==> config.mk <==
export PLATFORM = ihp-sg13g2
export DESIGN_NAME = usb_fe_rx
export DESIGN_NICKNAME = d
export VERILOG_FILES = /design/src/rtl/usb_fe_rx.sv
export SDC_FILE = /design/constraint.sdc
export NUM_CORES = 1
export LEC_CHECK = 0
export BUFFER_PORTS_ARGS = -buffer_cell sg13g2_buf_2
export CAP_MARGIN = 20
export CORE_MARGIN = 35
export CORE_UTILIZATION = 29
export CTS_CLUSTER_SIZE = 6
export DETAILED_ROUTE_END_ITERATION = 10
export PLACE_DENSITY = 0.41
export SLEW_MARGIN = 10
export SYNTH_ARGS = -nofsm -noshare
export SYNTH_HDL_FRONTEND = slang
export SYNTH_SLANG_ARGS = --single-unit
==> constraint.sdc <==
create_clock -name clk -period 2.15 [get_ports clk]
set_input_delay 0.215 -clock clk [delete_from_list [all_inputs] [get_ports clk]]
set_output_delay 0.215 -clock clk [all_outputs]
set_load 0.005 [all_outputs]
==> src/rtl/usb_fe_rx.sv <==
// USB 2.0 Full-Speed device receive front end: line synchronizer, bit clock
// recovery, NRZI decode, bit unstuffing, SYNC/EOP detection and bus reset.
module usb_fe_rx #(
   parameter int CLK_PER_BIT  = 4,
   parameter int SYNC_STAGES  = 2,
   parameter int RESET_CYCLES = 120
) (
   input  logic       clk,
   input  logic       rst,
   input  logic       dp,
   input  logic       dn,
   input  logic       rx_en,
   output logic [1:0] line_state,
   output logic       rx_active,
   output logic [7:0] rx_data,
   output logic       rx_valid,
   output logic       rx_eop,
   output logic       rx_err,
   output logic       bus_reset
);

   localparam int PW = (CLK_PER_BIT > 2) ? $clog2(CLK_PER_BIT) : 1;
   localparam int RW = $clog2(RESET_CYCLES + 1);
   localparam logic [PW-1:0] PH_LAST = PW'(CLK_PER_BIT - 1);
   localparam logic [PW-1:0] PH_SAMP = PW'(CLK_PER_BIT / 2 - 1);
   localparam logic [1:0] LS_SE0 = 2'b00;
   localparam logic [1:0] LS_J   = 2'b01;
   localparam logic [1:0] LS_K   = 2'b10;
   localparam logic [1:0] LS_SE1 = 2'b11;
   localparam logic [7:0] SYNC_PAT = 8'hAB; // K J K J K J K K, oldest in MSB, K = 1

   typedef enum logic [1:0] {IDLE, SYNC, DATA, EOP} state_t;

   state_t                 state_q, state_d;
   logic [SYNC_STAGES-1:0] dp_sync_q, dp_sync_d, dn_sync_q, dn_sync_d;
   logic [SYNC_STAGES:0]   dp_shift, dn_shift;
   logic [1:0]             line_prev_q, line_prev_d;
   logic [1:0]             prev_samp_q, prev_samp_d;
   logic [PW-1:0]          phase_q, phase_d;
   logic [7:0]             hist_q, hist_d;
   logic [2:0]             ones_q, ones_d;
   logic [2:0]             bitcnt_q, bitcnt_d;
   logic [7:0]             byte_q, byte_d;
   logic [7:0]             rx_data_q, rx_data_d;
   logic                   rx_active_q, rx_active_d;
   logic                   rx_valid_q, rx_valid_d;
   logic                   rx_eop_q, rx_eop_d;
   logic                   rx_err_q, rx_err_d;
   logic [RW-1:0]          se0_cnt_q, se0_cnt_d;
   logic                   change, samp, bit_one, is_jk;

   assign dp_shift   = {dp_sync_q, dp};
   assign dn_shift   = {dn_sync_q, dn};
   assign line_state = {dn_sync_q[SYNC_STAGES-1], dp_sync_q[SYNC_STAGES-1]};
   assign rx_active  = rx_active_q;
   assign rx_data    = rx_data_q;
   assign rx_valid   = rx_valid_q;
   assign rx_eop     = rx_eop_q;
   assign rx_err     = rx_err_q;
   assign bus_reset  = (se0_cnt_q == RW'(RESET_CYCLES));

   always_comb begin
      dp_sync_d   = dp_shift[SYNC_STAGES-1:0];
      dn_sync_d   = dn_shift[SYNC_STAGES-1:0];
      line_prev_d = line_state;
      change      = (line_state != line_prev_q);
      phase_d     = (change || phase_q == PH_LAST) ? '0 : phase_q + PW'(1);
      samp        = (phase_q == PH_SAMP) && !change;
      bit_one     = (line_state == prev_samp_q);
      is_jk       = (line_state == LS_J) || (line_state == LS_K);

      state_d     = state_q;
      prev_samp_d = prev_samp_q;
      hist_d      = hist_q;
      ones_d      = ones_q;
      bitcnt_d    = bitcnt_q;
      byte_d      = byte_q;
      rx_data_d   = rx_data_q;
      rx_valid_d  = 1'b0;
      rx_eop_d    = 1'b0;
      rx_err_d    = 1'b0;

      if (line_state != LS_SE0) se0_cnt_d = '0;
      else if (se0_cnt_q == RW'(RESET_CYCLES)) se0_cnt_d = se0_cnt_q;
      else se0_cnt_d = se0_cnt_q + RW'(1);

      if (!rx_en) begin
         state_d = IDLE;
         hist_d  = '0;
      end else if (samp) begin
         unique case (state_q)
            IDLE, SYNC: begin
               if (is_jk) begin
                  hist_d      = {hist_q[6:0], line_state == LS_K};
                  prev_samp_d = line_state;
                  if (state_q == SYNC && hist_d == SYNC_PAT) begin
                     state_d  = DATA;
                     ones_d   = 3'd1;
                     bitcnt_d = '0;
                     hist_d   = '0;
                  end else if (state_q == IDLE && line_state == LS_K) begin
                     state_d = SYNC;
                  end
               end else begin
                  hist_d  = '0;
                  state_d = IDLE;
               end
            end
            DATA: begin
               if (line_state == LS_SE1) begin
                  rx_err_d = 1'b1;
                  state_d  = IDLE;
               end else if (line_state == LS_SE0) begin
                  if (bitcnt_q != '0) begin
                     rx_err_d = 1'b1;
                     state_d  = IDLE;
                  end else begin
                     state_d = EOP;
                  end
               end else begin
                  prev_samp_d = line_state;
                  if (ones_q == 3'd6) begin
                     // stuffed bit: must be a 0 and never reaches the byte register
                     if (bit_one) begin
                        rx_err_d = 1'b1;
                        state_d  = IDLE;
                     end else begin
                        ones_d = '0;
                     end
                  end else begin
                     ones_d = bit_one ? ones_q + 3'd1 : '0;
                     byte_d = {bit_one, byte_q[7:1]};
                     if (bitcnt_q == 3'd7) begin
                        rx_data_d  = byte_d;
                        rx_valid_d = 1'b1;
                        bitcnt_d   = '0;
                     end else begin
                        bitcnt_d = bitcnt_q + 3'd1;
                     end
                  end
               end
            end
            EOP: begin
               if (line_state == LS_J) begin
                  rx_eop_d = 1'b1;
                  state_d  = IDLE;
               end else if (line_state != LS_SE0) begin
                  rx_err_d = 1'b1;
                  state_d  = IDLE;
               end
            end
            default: state_d = IDLE;
         endcase
      end

      if (state_d == IDLE) prev_samp_d = LS_J;
      rx_active_d = (state_d == DATA) || (state_d == EOP);
   end

   always_ff @(posedge clk) begin
      if (rst) begin
         state_q     <= IDLE;
         dp_sync_q   <= '1;
         dn_sync_q   <= '0;
         line_prev_q <= LS_J;
         prev_samp_q <= LS_J;
         phase_q     <= '0;
         hist_q      <= '0;
         ones_q      <= '0;
         bitcnt_q    <= '0;
         byte_q      <= '0;
         rx_data_q   <= '0;
         rx_active_q <= 1'b0;
         rx_valid_q  <= 1'b0;
         rx_eop_q    <= 1'b0;
         rx_err_q    <= 1'b0;
         se0_cnt_q   <= '0;
      end else begin
         state_q     <= state_d;
         dp_sync_q   <= dp_sync_d;
         dn_sync_q   <= dn_sync_d;
         line_prev_q <= line_prev_d;
         prev_samp_q <= prev_samp_d;
         phase_q     <= phase_d;
         hist_q      <= hist_d;
         ones_q      <= ones_d;
         bitcnt_q    <= bitcnt_d;
         byte_q      <= byte_d;
         rx_data_q   <= rx_data_d;
         rx_active_q <= rx_active_d;
         rx_valid_q  <= rx_valid_d;
         rx_eop_q    <= rx_eop_d;
         rx_err_q    <= rx_err_d;
         se0_cnt_q   <= se0_cnt_d;
      end
   end

endmodule

==> results of run 1 <==
## per-layer routing
layer,global-route usage,share of wire
Metal5,0,0
Metal4,0,0.0087
Metal3,0.05144,0.49
Metal2,0.06229,0.50
## power by group
| group | internal, mW | switching (mW) |
|---|---|---|
| Combinational | 0.0276 | 0.0568 |
| Clock | 0.163 | 0.211 |
| Sequential | 1.26 | 0.00648 |
## flip-flops by register name, summed over array words and instances, names as in the netlist
signal	cells
ones_q	3
phase_q	2
prev_samp_q	2
rx_eop	1
dp_sync_q	2
rx_err	1
se0_cnt_q	7
line_prev_q	2
rx_data	8
rx_valid	1
hist_q	7
byte_q	7
bitcnt_q	3
dn_sync_q	2
state_q	2
## layout make-up
| cell class | count | area [sq um] |
|---|---|---|
| tie | 50 | 362.9 |
| timing repair buffer | 37 | 310.3 |
| sequential | 50 | 2449 |
| fill | 1018 | 9959 |
| multi-input combinational | 207 | 1992 |
| clock inverter | 6 | 32.66 |
| inverter | 6 | 32.66 |
| clock buffer | 9 | 130.6 |
## worst min-delay path by stage
stage                         endpoint
after floorplan           dn_sync_q[1]
after global placement    dn_sync_q[1]
after detailed placement  dn_sync_q[1]
after CTS                 dn_sync_q[0]
after global routing      dn_sync_q[0]
final                     dn_sync_q[0]
## cell usage in the layout, fill, tap and decap left out, types with 3 or more instances in the layout
cell type	netlist	layout
sg13g2_nand2b_1	25	25
sg13g2_nor2_1	24	24
sg13g2_nor3_1	8	8
sg13g2_nor2b_1	12	12
sg13g2_buf_4	0	10
sg13g2_and2_1	6	6
sg13g2_xnor2_1	8	8
sg13g2_o21ai_1	10	10
sg13g2_nand4_1	7	7
sg13g2_dfrbpq_1	50	50
sg13g2_xor2_1	6	6
sg13g2_nand2_1	31	31
sg13g2_buf_1	10	17
sg13g2_inv_1	6	12
sg13g2_buf_2	3	19
sg13g2_a21o_1	4	4
sg13g2_nor4_1	7	7
sg13g2_tiehi	1	50
sg13g2_a21oi_1	28	28
sg13g2_or2_1	3	3
sg13g2_a22oi_1	5	5
sg13g2_nand3_1	7	7
## kinds of logic after synthesis
| family | after synthesis |
|---|---|
| buf+inv | 22 |
| mux | 2 |
| other cells | 1 |
| simple gates | 142 |
| flops | 50 |
| xor+xnor | 14 |
| compound gates | 49 |
## stage by stage
| stage | worst slack (ps) | cells | utilization | power (mW) |
|---|---|---|---|---|
| global route | 406.6 | 365 | 0.3478 | 1.787 |
| finish | 590.1 | 365 | 0.3478 | 1.722 |
| global placement | 531.4 | 350 | 0.3371 | 1.368 |
| CTS | 518.1 | 365 | 0.3478 | 1.745 |
| detailed placement | 535.2 | 350 | 0.3371 | 1.366 |
| floorplan | 840.7 | 329 | - | 1.344 |
## worst reg2reg max path, delay by kind of cell (launching register included)
kind,cells,stage delay [ps]
compound gates,1,50
xor+xnor,1,330
flops,1,270
simple gates,2,790
==> insert_results.sql, run 1 <==
INSERT INTO impl_metrics (metric_group, metric, value, unit) VALUES
('run_status', 'result_of_the_run', 'completed', ''),
('detailed_routing', 'routed_via_density', '5.430', ''),
('sta', 'totalNegativeSetupSlack', '0', 'ps'),
('grt', 'globalRoute.totalOverflow', '0', ''),
('floorplan', 'floorplan.initialDensity', '0.3047', ''),
('detailed_routing', 'routed_wire_length_per_instance', '21.71', 'um'),
('floorplan', 'floorplan.io_pins', '20', ''),
('worst_setup_path', 'setup.worst_path.class', 'reg2reg', ''),
('sta', 'worst_slew_pin_slew', '468.8', 'ps'),
('sta', 'skew', '5.407', 'ps'),
('floorplan', 'die_width', '196.7', 'um'),
('cells_and_area', 'flow.area_growth_from_synthesis', '14.16', '%'),
('floorplan', 'well_tap_count', '0', ''),
('sta', 'timing.final.max_slew_violations', '0', ''),
('cts', 'cts_resized', '0', ''),
('sta', 'finalHoldViolCount', '0', ''),
('logic_synthesis', 'synth_top_cells_by_count', 'sg13g2_dfrbpq_1, sg13g2_nand2_1, sg13g2_a21oi_1', ''),
('worst_setup_path', 'path_cells', 'xor2_1, nand4_1, or4_1, o21ai_1', ''),
('hold_path', 'holdCritPathClass', 'in2reg', ''),
('cells_and_area', 'share_of_post_route_cells_with_drive_strength_above_1', '0.09863', ''),
('detailed_routing', 'detail_route.iter0.violations', '43', ''),
('sta', 'report.final.setup_viol', '0', ''),
('cts', 'clock_tree_from_tritoncts', 'done', ''),
('floorplan', 'full_die_area', '0.03867', 'sq mm'),
('worst_setup_path', 'worst_path_max_delay_cell', 'sg13g2_nand4_1', ''),
('worst_setup_path', 'critical_path.max_stage_delay', '490', 'ps'),
('cells_and_area', 'nNetsFinal', '366', ''),
('detailed_routing', 'drt-metal2-wl', '3.941', 'mm'),
('logic_synthesis', 'synth.lib_cells_used.distinct', '33', ''),
('logic_synthesis', 'dominant_cell_by_count_in_the_synthesized_netlist', 'sg13g2_dfrbpq_1', ''),
('logic_synthesis', 'synthTopCellsByArea', 'sg13g2_dfrbpq_1, sg13g2_a21oi_1, sg13g2_nand2b_1, sg13g2_nand2_1, sg13g2_nor2_1', ''),
('detailed_routing', 'ant_nets', '0', ''),
('logic_synthesis', 'simple_logic_cell_fraction_of_the_synthesized_area', '0.2738', ''),
('sta', 'maxClockFrequency', '641.1', 'MHz'),
('cts', 'tritoncts.num_buffers', '9', ''),
('cts', 'insertion_delay', '240', 'ps'),
('worst_setup_path', 'critPathMaxFanout', '8', ''),
('detailed_routing', 'metal3RoutedLength', '3.912', 'mm'),
('hold_path', 'holdPathStages', '2', ''),
('logic_synthesis', 'synth_comb_area_leader', 'simple AND/OR/NAND/NOR gates', ''),
('power', 'vdd.ir_drop.worst', '4.440', 'mV'),
('grt', 'grt_pass1_wl', '12.60', 'mm'),
('grt', 'first_global_vias', '2079', ''),
('logic_synthesis', 'synthDominantCellAreaShare', '0.5265', ''),
('worst_setup_path', 'reg2reg_setup_slack', '590', 'ps'),
('worst_setup_path', 'critPathLaunch', 'dp_sync_q[1]', ''),
('grt', 'pin_count_of_the_biggest_net_entering_global_routing', '9', ''),
('worst_setup_path', 'start_kind', 'flip-flop', ''),
('grt', 'track_usage', '0.02821', ''),
('cts', 'clkSlewWorstSetupHoldPaths', '50', 'ps'),
('sta', 'post-route-period-util', '0.7255', ''),
('placed_design', 'place.detailed.hpwl', '6.144', 'mm'),
('floorplan', 'core_area', '0.01527', 'sq mm'),
('logic_synthesis', 'synth_compound_gate_area_share', '0.1029', ''),
('sta', 'rsz0062_at_grt', 'no', ''),
('logic_synthesis', 'synth.yosys.seq_area_share', '0.5265', ''),
('hold_path', 'worstHoldStart', 'dn', ''),
('worst_setup_path', 'reg2regPathDepth', '4', ''),
('floorplan', 'die_h', '196.7', 'um'),
('logic_synthesis', 'avg_synthesized_cell_area', '16.61', 'sq um'),
('detailed_routing', 'dr_total_vias', '1982', ''),
('sta', 'finalWorstPathRequiredPeriod', '1560', 'ps'),
('power', 'power.static_leakage', '632.2', 'nW'),
('worst_setup_path', 'worstPathRequired', '2250', 'ps'),
('worst_setup_path', 'endpoint', 'ones_q[0]', ''),
('cts', 'clock-root-buffer', 'sg13g2_buf_4', ''),
('detailed_routing', 'route.detailed.drc', '0', ''),
('worst_setup_path', 'cp_data_arrival_time', '1660', 'ps'),
('placed_design', 'placed_area', '0.005147', 'sq mm'),
('logic_synthesis', 'synthDominantAreaCellType', 'sg13g2_dfrbpq_1', ''),
('placed_design', 'io_buffers', '19', '');
Power figures use the tool's default switching activity.
==> inputs of run 2 (changes only) <==
Settings changed: ABC_AREA set to 1, PLACE_DENSITY 0.41 to 0.43.
Clock period 2.15 ns to 1.3 ns, I/O delays scaled along.
==> insert_results.sql, run 2 <==
INSERT INTO impl_metrics (metric_group, metric, value, unit) VALUES
('run_status', 'result_of_the_run', 'completed', ''),
('logic_synthesis', 'dominantRegCellSynth', 'sg13g2_dfrbpq_1', ''),
('cts', 'cts.htree.levels', '3', ''),
('sta', 'finalWorstPathRequiredPeriod', '1168', 'ps'),
('power', 'power_density', '549.1', 'mW/mm^2'),
('sta', 'skew', '5.793', 'ps'),
('logic_synthesis', 'synth.lib_cells_used.distinct', '24', ''),
('floorplan', 'num_rows', '31', ''),
('detailed_routing', 'drt-pass1-iter-count', '4', ''),
('placed_design', 'io_buffers', '19', ''),
('sta', 'totalNegativeSetupSlack', '0', 'ps'),
('worst_setup_path', 'critical_path_buf_inv_count', '2', ''),
('logic_synthesis', 'dominant_cell_by_count_in_the_synthesized_netlist', 'sg13g2_dfrbpq_1', ''),
('worst_setup_path', 'critPathMaxFanout', '6', ''),
('logic_synthesis', 'avg_synthesized_cell_area', '15.61', 'sq um'),
('floorplan', 'die_h', '192.8', 'um'),
('floorplan', 'full_die_area', '0.03716', 'sq mm'),
('sta', 'number_of_max_fanout_violations_in_the_final_report', '0', ''),
('cts', 'cts_sinks', '50', ''),
('grt', 'grt_pass1_wl', '11.76', 'mm'),
('logic_synthesis', 'ys_ff_latch', '50', ''),
('logic_synthesis', 'synthDominantCellAreaShare', '0.5604', ''),
('grt', 'first_global_vias', '1967', ''),
('sta', 'report.final.setup_viol', '0', ''),
('cts', 'clkSlewWorstSetupHoldPaths', '50', 'ps'),
('cells_and_area', 'share_of_post_route_cells_with_drive_strength_above_1', '0.1204', ''),
('placed_design', 'place.detailed.hpwl', '5.881', 'mm'),
('cts', 'cts_max_path_buffers', '2', ''),
('sta', 'timing.final.max_slew_violations', '0', ''),
('floorplan', 'die_width', '192.8', 'um'),
('logic_synthesis', 'synthDominantAreaCellType', 'sg13g2_dfrbpq_1', ''),
('placed_design', 'placed_area', '0.005010', 'sq mm'),
('detailed_routing', 'route.detailed.drc', '0', ''),
('cells_and_area', 'flow.area_growth_from_synthesis', '18.64', '%'),
('sta', 'maxClockFrequency', '855.9', 'MHz'),
('placed_design', 'dp_cells', '367', ''),
('worst_setup_path', 'worst_setup_path_end_kind', 'flip-flop', ''),
('sta', 'worst_slew_pin_slew', '192.3', 'ps'),
('detailed_routing', 'dr_total_vias', '1910', ''),
('detailed_routing', 'routed_wire_length_per_instance', '19.38', 'um'),
('grt', 'track_usage', '0.02834', ''),
('cts', 'clock_tree_from_tritoncts', 'done', ''),
('floorplan', 'well_tap_count', '0', ''),
('worst_setup_path', 'start_kind', 'flip-flop', ''),
('power', 'p_sw', '0.4469', 'mW'),
('sta', 'finalHoldViolCount', '0', ''),
('floorplan', 'floorplan.io_pins', '20', ''),
('worst_setup_path', 'setup.worst_path.class', 'reg2reg', ''),
('sta', 'hold_slack', '33.78', 'ps'),
('cts', 'insertion_delay', '240', 'ps'),
('grt', 'globalRoute.totalOverflow', '0', ''),
('power', 'sw_share', '0.1570', ''),
('detailed_routing', 'routed_via_density', '5.000', ''),
('cells_and_area', 'num-fill-cells', '974', ''),
('grt', 'pin_count_of_the_biggest_net_entering_global_routing', '9', ''),
('floorplan', 'floorplan.initialDensity', '0.3047', ''),
('cells_and_area', 'antenna_cells_inserted', '0', ''),
('worst_setup_path', 'worst_path_most_repeated_cell', 'sg13g2_nand2_1', ''),
('worst_setup_path', 'critical_path.max_stage_delay', '220', 'ps'),
('hold_path', 'holdCritPathClass', 'in2reg', ''),
('grt', 'grt_antenna_before_repair', '0', ''),
('cells_and_area', 'multi_input_gate_area_in_the_final_layout', '0.001602', 'sq mm'),
('detailed_routing', 'detail_route.iter0.violations', '36', ''),
('cells_and_area', 'final_cell_mix', 'sg13g2_tiehi, sg13g2_dfrbpq_1, sg13g2_inv_1', ''),
('worst_setup_path', 'path_cells', 'inv_1, nand2_1, nor3_1, nand3_1, buf_1, nand3_1, nand2_1, nand2_1, nand2_1, nand2_1, nand2_1', ''),
('cells_and_area', 'finish.instance_area', '0.005186', 'sq mm'),
('power', 'power.share.combinational', '0.047', ''),
('cts', 'hold_buffers', '0', ''),
('flow_run', 'cap_viol_max_count', '0', ''),
('floorplan', 'core_area', '0.01434', 'sq mm'),
('power', 'power.static_leakage', '579.0', 'nW'),
('cells_and_area', 'most_common_library_cell_in_the_layout_ignoring_fill_and_taps', 'sg13g2_tiehi', ''),
('cells_and_area', 'sequential_cell_area', '0.002453', 'sq mm'),
('logic_synthesis', 'synth.yosys.seq_area_share', '0.5604', ''),
('sta', 'post-route-period-util', '0.8988', ''),
('detailed_routing', 'drt-total-wl', '7.403', 'mm'),
('cts', 'tritoncts.num_buffers', '9', ''),
('worst_setup_path', 'worst_path_max_delay_cell', 'sg13g2_dfrbpq_2', ''),
('sta', 'worst_slew_margin_rel', '0.9233', ''),
('placed_design', 'gp_congestion', '0.4755', ''),
('worst_setup_path', 'critical_path.top_delay_family', 'simple AND/OR/NAND/NOR gates', ''),
('sta', 'rsz0062_at_grt', 'no', ''),
('cells_and_area', 'flip_flop_count_of_the_largest_register_after_layout', '8', ''),
('worst_setup_path', 'worstPathRequired', '1430', 'ps'),
('power', 'power.clock.fraction', '0.216', ''),
('logic_synthesis', 'yosys_warnings', '1', ''),
('logic_synthesis', 'post_synth_inst_count', '280', ''),
('power', 'internal-power', '2.400', 'mW'),
('logic_synthesis', 'synthTopCellsByArea', 'sg13g2_dfrbpq_1, sg13g2_a21oi_1, sg13g2_nand2_1, sg13g2_o21ai_1, sg13g2_inv_1', ''),
('cells_and_area', 'finish.cell_count_without_fillers', '382', ''),
('power', 'vdd.ir_drop.worst', '3.827', 'mV'),
('worst_setup_path', 'cp_data_arrival_time', '1300', 'ps'),
('logic_synthesis', 'post_synth_instance_area', '0.004371', 'sq mm'),
('cts', 'clock-root-buffer', 'sg13g2_buf_4', ''),
('power', 'pwr-share-seq', '0.736', ''),
('cells_and_area', 'nNetsFinal', '383', ''),
('logic_synthesis', 'synth_top_cells_by_count', 'sg13g2_dfrbpq_1, sg13g2_inv_1, sg13g2_nand2_1', ''),
('detailed_routing', 'ant_nets', '0', '');
-- run 2: changes by cell type after synthesis, moves of 7 or more --
cell,delta
sg13g2_nand2b_1,-22
sg13g2_nand4_1,-7
sg13g2_a21oi_1,+7
sg13g2_nand3_1,+11
sg13g2_nand2_1,+8
sg13g2_inv_1,+35
sg13g2_o21ai_1,+18
-- run 2: layout make-up --
class	count	area share
clock buffer	9	0.02519
clock inverter	6	0.006298
inverter	41	0.04304
multi-input combinational	180	0.3090
sequential	50	0.4731
tie	50	0.06998
timing repair buffer	46	0.07348
-- run 2: logic make-up after synthesis --
family / Yosys count / share of synthesized area
flops: 50 / 0.5604
xor+xnor: 5 / 0.01660
other cells: 1 / 0.001660
simple gates: 112 / 0.2171
buf+inv: 49 / 0.07347
compound gates: 63 / 0.1308
-- run 2: layer usage --
metal / vias up / GRT usage / wire, um
Metal1: 1102 / - / -
Metal2: 795 / 0.06423 / 3836
Metal3: 13 / 0.05038 / 3501
Metal4: 0 / 0 / 64
Metal5: - / 0 / 0
-- run 2: path summary, 6_finish.rpt --
path | startpoint | depth (start not counted) | slack, ps | endpoint
setup / recovery | dp_sync_q[1] | 11 | 130 | prev_samp_q[0]
hold / removal | rst | 2 | 30 | dn_sync_q[0]
setup reg to reg | dp_sync_q[1] | 11 | 130 | prev_samp_q[0]
hold reg to reg | dn_sync_q[0] | 1 | 260 | dn_sync_q[1]
-- run 2: power groups by stage --
stage | registers (mW) | logic (mW) | clock network [mW]
after global routing | 2.09 | 0.155 | 0.716
after global placement | 2.13 | 0.136 | 0
after CTS | 2.09 | 0.134 | 0.653
final | 2.10 | 0.134 | 0.616
after detailed placement | 2.13 | 0.134 | 0
after floorplan | 2.12 | 0.0977 | 0
-- run 2: per-stage QoR --
step,setup WS (ps),power [mW],utilization
global placement,59.80,2.261,0.3493
floorplan,-15.93,2.221,-
finish,131.6,2.847,0.3615
global route,7.906,2.964,0.3615
CTS,69.18,2.882,0.3607
detailed placement,85.56,2.259,0.3493
-- run 2: repair_timing --
item / 4_1_cts / 5_1_grt
setup buffers: 0 / 0
gates resized for setup: 0 / 5
endpoints found under the setup margin: 0 / 13
==> inputs of run 3 (changes only) <==
Settings changed: ABC_AREA 1 to unset.
==> insert_results.sql, run 3 (synthesized netlist as in run 1, its figures left out) <==
INSERT INTO impl_metrics (metric_group, metric, value, unit) VALUES
('detailed_routing', 'dr_total_vias', '2044', ''),
('cells_and_area', 'flip_flop_count_of_the_largest_register_after_layout', '8', ''),
('cts', 'cts.htree.levels', '3', ''),
('cts', 'clock_tree_from_tritoncts', 'done', ''),
('power', 'sw_share', '0.1633', ''),
('power', 'power.clock.fraction', '0.219', ''),
('flow_run', 'cap_viol_max_count', '0', ''),
('cts', 'cts_max_path_buffers', '2', ''),
('grt', 'pin_count_of_the_biggest_net_entering_global_routing', '9', ''),
('grt', 'first_global_vias', '2124', ''),
('worst_setup_path', 'critPathLaunch', 'dn_sync_q[1]', ''),
('cells_and_area', 'final_cell_mix', 'sg13g2_tiehi, sg13g2_dfrbpq_1, sg13g2_buf_1', ''),
('detailed_routing', 'detail_route.iter0.violations', '62', ''),
('cells_and_area', 'most_common_library_cell_in_the_layout_ignoring_fill_and_taps', 'sg13g2_tiehi', ''),
('cells_and_area', 'nNetsFinal', '391', ''),
('grt', 'grt_antenna_before_repair', '0', ''),
('sta', 'finalWorstPathRequiredPeriod', '1219', 'ps'),
('floorplan', 'full_die_area', '0.03867', 'sq mm'),
('worst_setup_path', 'worstPathRequired', '1430', 'ps'),
('grt', 'track_usage', '0.02972', ''),
('placed_design', 'io_buffers', '19', ''),
('cts', 'insertion_delay', '240', 'ps'),
('hold_path', 'holdCritPathClass', 'in2reg', ''),
('cts', 'clock-root-buffer', 'sg13g2_buf_4', ''),
('power', 'vdd.ir_drop.worst', '8.575', 'mV'),
('floorplan', 'die_width', '196.7', 'um'),
('sta', 'number_of_max_fanout_violations_in_the_final_report', '0', ''),
('hold_path', 'worstHoldStart', 'dn', ''),
('grt', 'globalRoute.totalOverflow', '0', ''),
('sta', 'skew', '7.313', 'ps'),
('cells_and_area', 'finish.instance_area', '0.005536', 'sq mm'),
('cells_and_area', 'flow.area_growth_from_synthesis', '18.99', '%'),
('detailed_routing', 'routed_via_density', '5.241', ''),
('power', 'pwr-share-seq', '0.724', ''),
('power', 'power_density', '520.0', 'mW/mm^2'),
('floorplan', 'num_rows', '32', ''),
('power', 'p_sw', '0.4700', 'mW'),
('sta', 'maxClockFrequency', '820.4', 'MHz'),
('detailed_routing', 'metal4WireLength', '26', 'um'),
('cells_and_area', 'postLayoutCoreUtil', '0.3625', ''),
('worst_setup_path', 'setup.worst_path.class', 'reg2reg', ''),
('cells_and_area', 'antenna_cells_inserted', '0', ''),
('sta', 'post-route-period-util', '0.9376', ''),
('floorplan', 'core_area', '0.01527', 'sq mm'),
('detailed_routing', 'drt-total-wl', '8.384', 'mm'),
('sta', 'totalNegativeSetupSlack', '0', 'ps'),
('detailed_routing', 'dr.max_layer_used', 'Metal4', ''),
('cts', 'tritoncts.num_buffers', '9', ''),
('worst_setup_path', 'worst_setup_path_end_kind', 'flip-flop', ''),
('sta', 'hold_slack', '41.70', 'ps'),
('detailed_routing', 'metal3RoutedLength', '4.161', 'mm'),
('power', 'internal-power', '2.408', 'mW'),
('placed_design', 'gp_congestion', '0.4753', ''),
('sta', 'worst_slew_margin_rel', '0.8732', ''),
('worst_setup_path', 'critical_path.reg2reg.startpoint', 'dn_sync_q[1]', ''),
('worst_setup_path', 'reg2regPathDepth', '7', ''),
('detailed_routing', 'route.detailed.drc', '0', ''),
('cells_and_area', 'num-fill-cells', '1015', ''),
('worst_setup_path', 'cp_data_arrival_time', '1350', 'ps'),
('power', 'power.static_leakage', '619.2', 'nW'),
('sta', 'report.final.setup_viol', '0', ''),
('grt', 'grt_pass1_wl', '13.24', 'mm'),
('detailed_routing', 'routed_wire_length_per_instance', '21.50', 'um'),
('cells_and_area', 'share_of_post_route_cells_with_drive_strength_above_1', '0.1231', ''),
('placed_design', 'place.detailed.hpwl', '6.420', 'mm'),
('worst_setup_path', 'path_cells', 'buf_4, xor2_1, nor3_2, nand4_1, buf_2, or3_1, a21o_1', ''),
('sta', 'worst_slew_pin_slew', '318.0', 'ps'),
('cts', 'hold_buffers', '0', ''),
('sta', 'rsz0062_at_grt', 'yes', ''),
('cts', 'cts_sinks', '50', ''),
('floorplan', 'well_tap_count', '0', ''),
('run_status', 'result_of_the_run', 'completed', ''),
('floorplan', 'die_h', '196.7', 'um'),
('placed_design', 'placed_area', '0.005302', 'sq mm'),
('power', 'power.share.combinational', '0.057', ''),
('worst_setup_path', 'worst_path_max_delay_cell', 'sg13g2_dfrbpq_1', ''),
('hold_path', 'holdPathStages', '2', ''),
('floorplan', 'floorplan.io_pins', '20', ''),
('sta', 'finalHoldViolCount', '0', ''),
('worst_setup_path', 'critical_path.max_stage_delay', '200', 'ps'),
('detailed_routing', 'drt-pass1-iter-count', '4', ''),
('worst_setup_path', 'critPathMaxFanout', '8', ''),
('detailed_routing', 'drt-metal2-wl', '4.197', 'mm'),
('floorplan', 'floorplan.initialDensity', '0.3047', ''),
('sta', 'timing.final.max_slew_violations', '0', ''),
('detailed_routing', 'ant_nets', '0', ''),
('worst_setup_path', 'start_kind', 'flip-flop', ''),
('cts', 'clkSlewWorstSetupHoldPaths', '50', 'ps');
run 3: cell types whose count changed in the layout (fill, tap and decap cells not counted), moves of 10 or more:
cell,previous run,this run
sg13g2_inv_1,47,12
sg13g2_nand2b_1,3,25
sg13g2_o21ai_1,28,10
sg13g2_nand3_1,18,7
sg13g2_buf_1,23,33
run 3: critical path, delay by kind of cell (launching register included):
family / cells / cell delay [ps]
AOI/OAI and AO/OA: 1 / 110
buffers and inverters: 2 / 260
DFF: 1 / 200
xor gates and xnor gates: 1 / 130
and+or+nand+nor: 3 / 410
run 3: power groups by stage:
stage                     sequential (mW)  clock, mW  combinational, mW
after global placement               2.12          0              0.157
final                                2.09      0.630              0.164
after floorplan                      2.11          0              0.109
after global routing                 2.08      0.734              0.184
after CTS                            2.08      0.681              0.158
after detailed placement             2.11          0              0.156
run 3: worst paths after layout:
path / slack [ps] / to
setup / recovery: 80 / bitcnt_q[1]
hold / removal: 40 / dn_sync_q[0]
setup reg to reg: 80 / bitcnt_q[1]
hold reg to reg: 270 / dn_sync_q[1]
run 3: repair_timing:
item | CTS | global route
resized for setup | 0 | 8
setup buffers | 1 | 6
hold endpoints to repair | 0 | 0
pin swaps | 1 | 5
endpoints found under the setup margin | 4 | 18
run 3: area by class of cell:
class | count | area (sq um) | share of cell area
Clock buffer | 9 | 130.6 | 0.02360
Clock inverter | 6 | 32.66 | 0.005900
Inverter | 6 | 32.66 | 0.005900
Multi-Input combinational cell | 207 | 1996 | 0.3605
Sequential cell | 50 | 2453 | 0.4431
Tie cell | 50 | 362.9 | 0.06555
Timing Repair Buffer | 62 | 528.0 | 0.09538
run 3: through the flow:
| step | setup slack, ps | power, mW | std cells |
|---|---|---|---|
| 2_1_floorplan | 35.70 | 2.223 | 329 |
| 3_3_place_gp | 13.69 | 2.272 | 368 |
| 3_5_place_dp | 11.43 | 2.271 | 368 |
| 4_1_cts | 12.75 | 2.921 | 384 |
| 5_1_grt | 4.544 | 2.999 | 390 |
| 6_report | 81.10 | 2.879 | 390 |
run 3: layer usage:
layer,up-vias,track usage
Metal1,1151,-
Metal2,887,0.06383
Metal3,6,0.05560
Metal4,0,0
Metal5,-,0
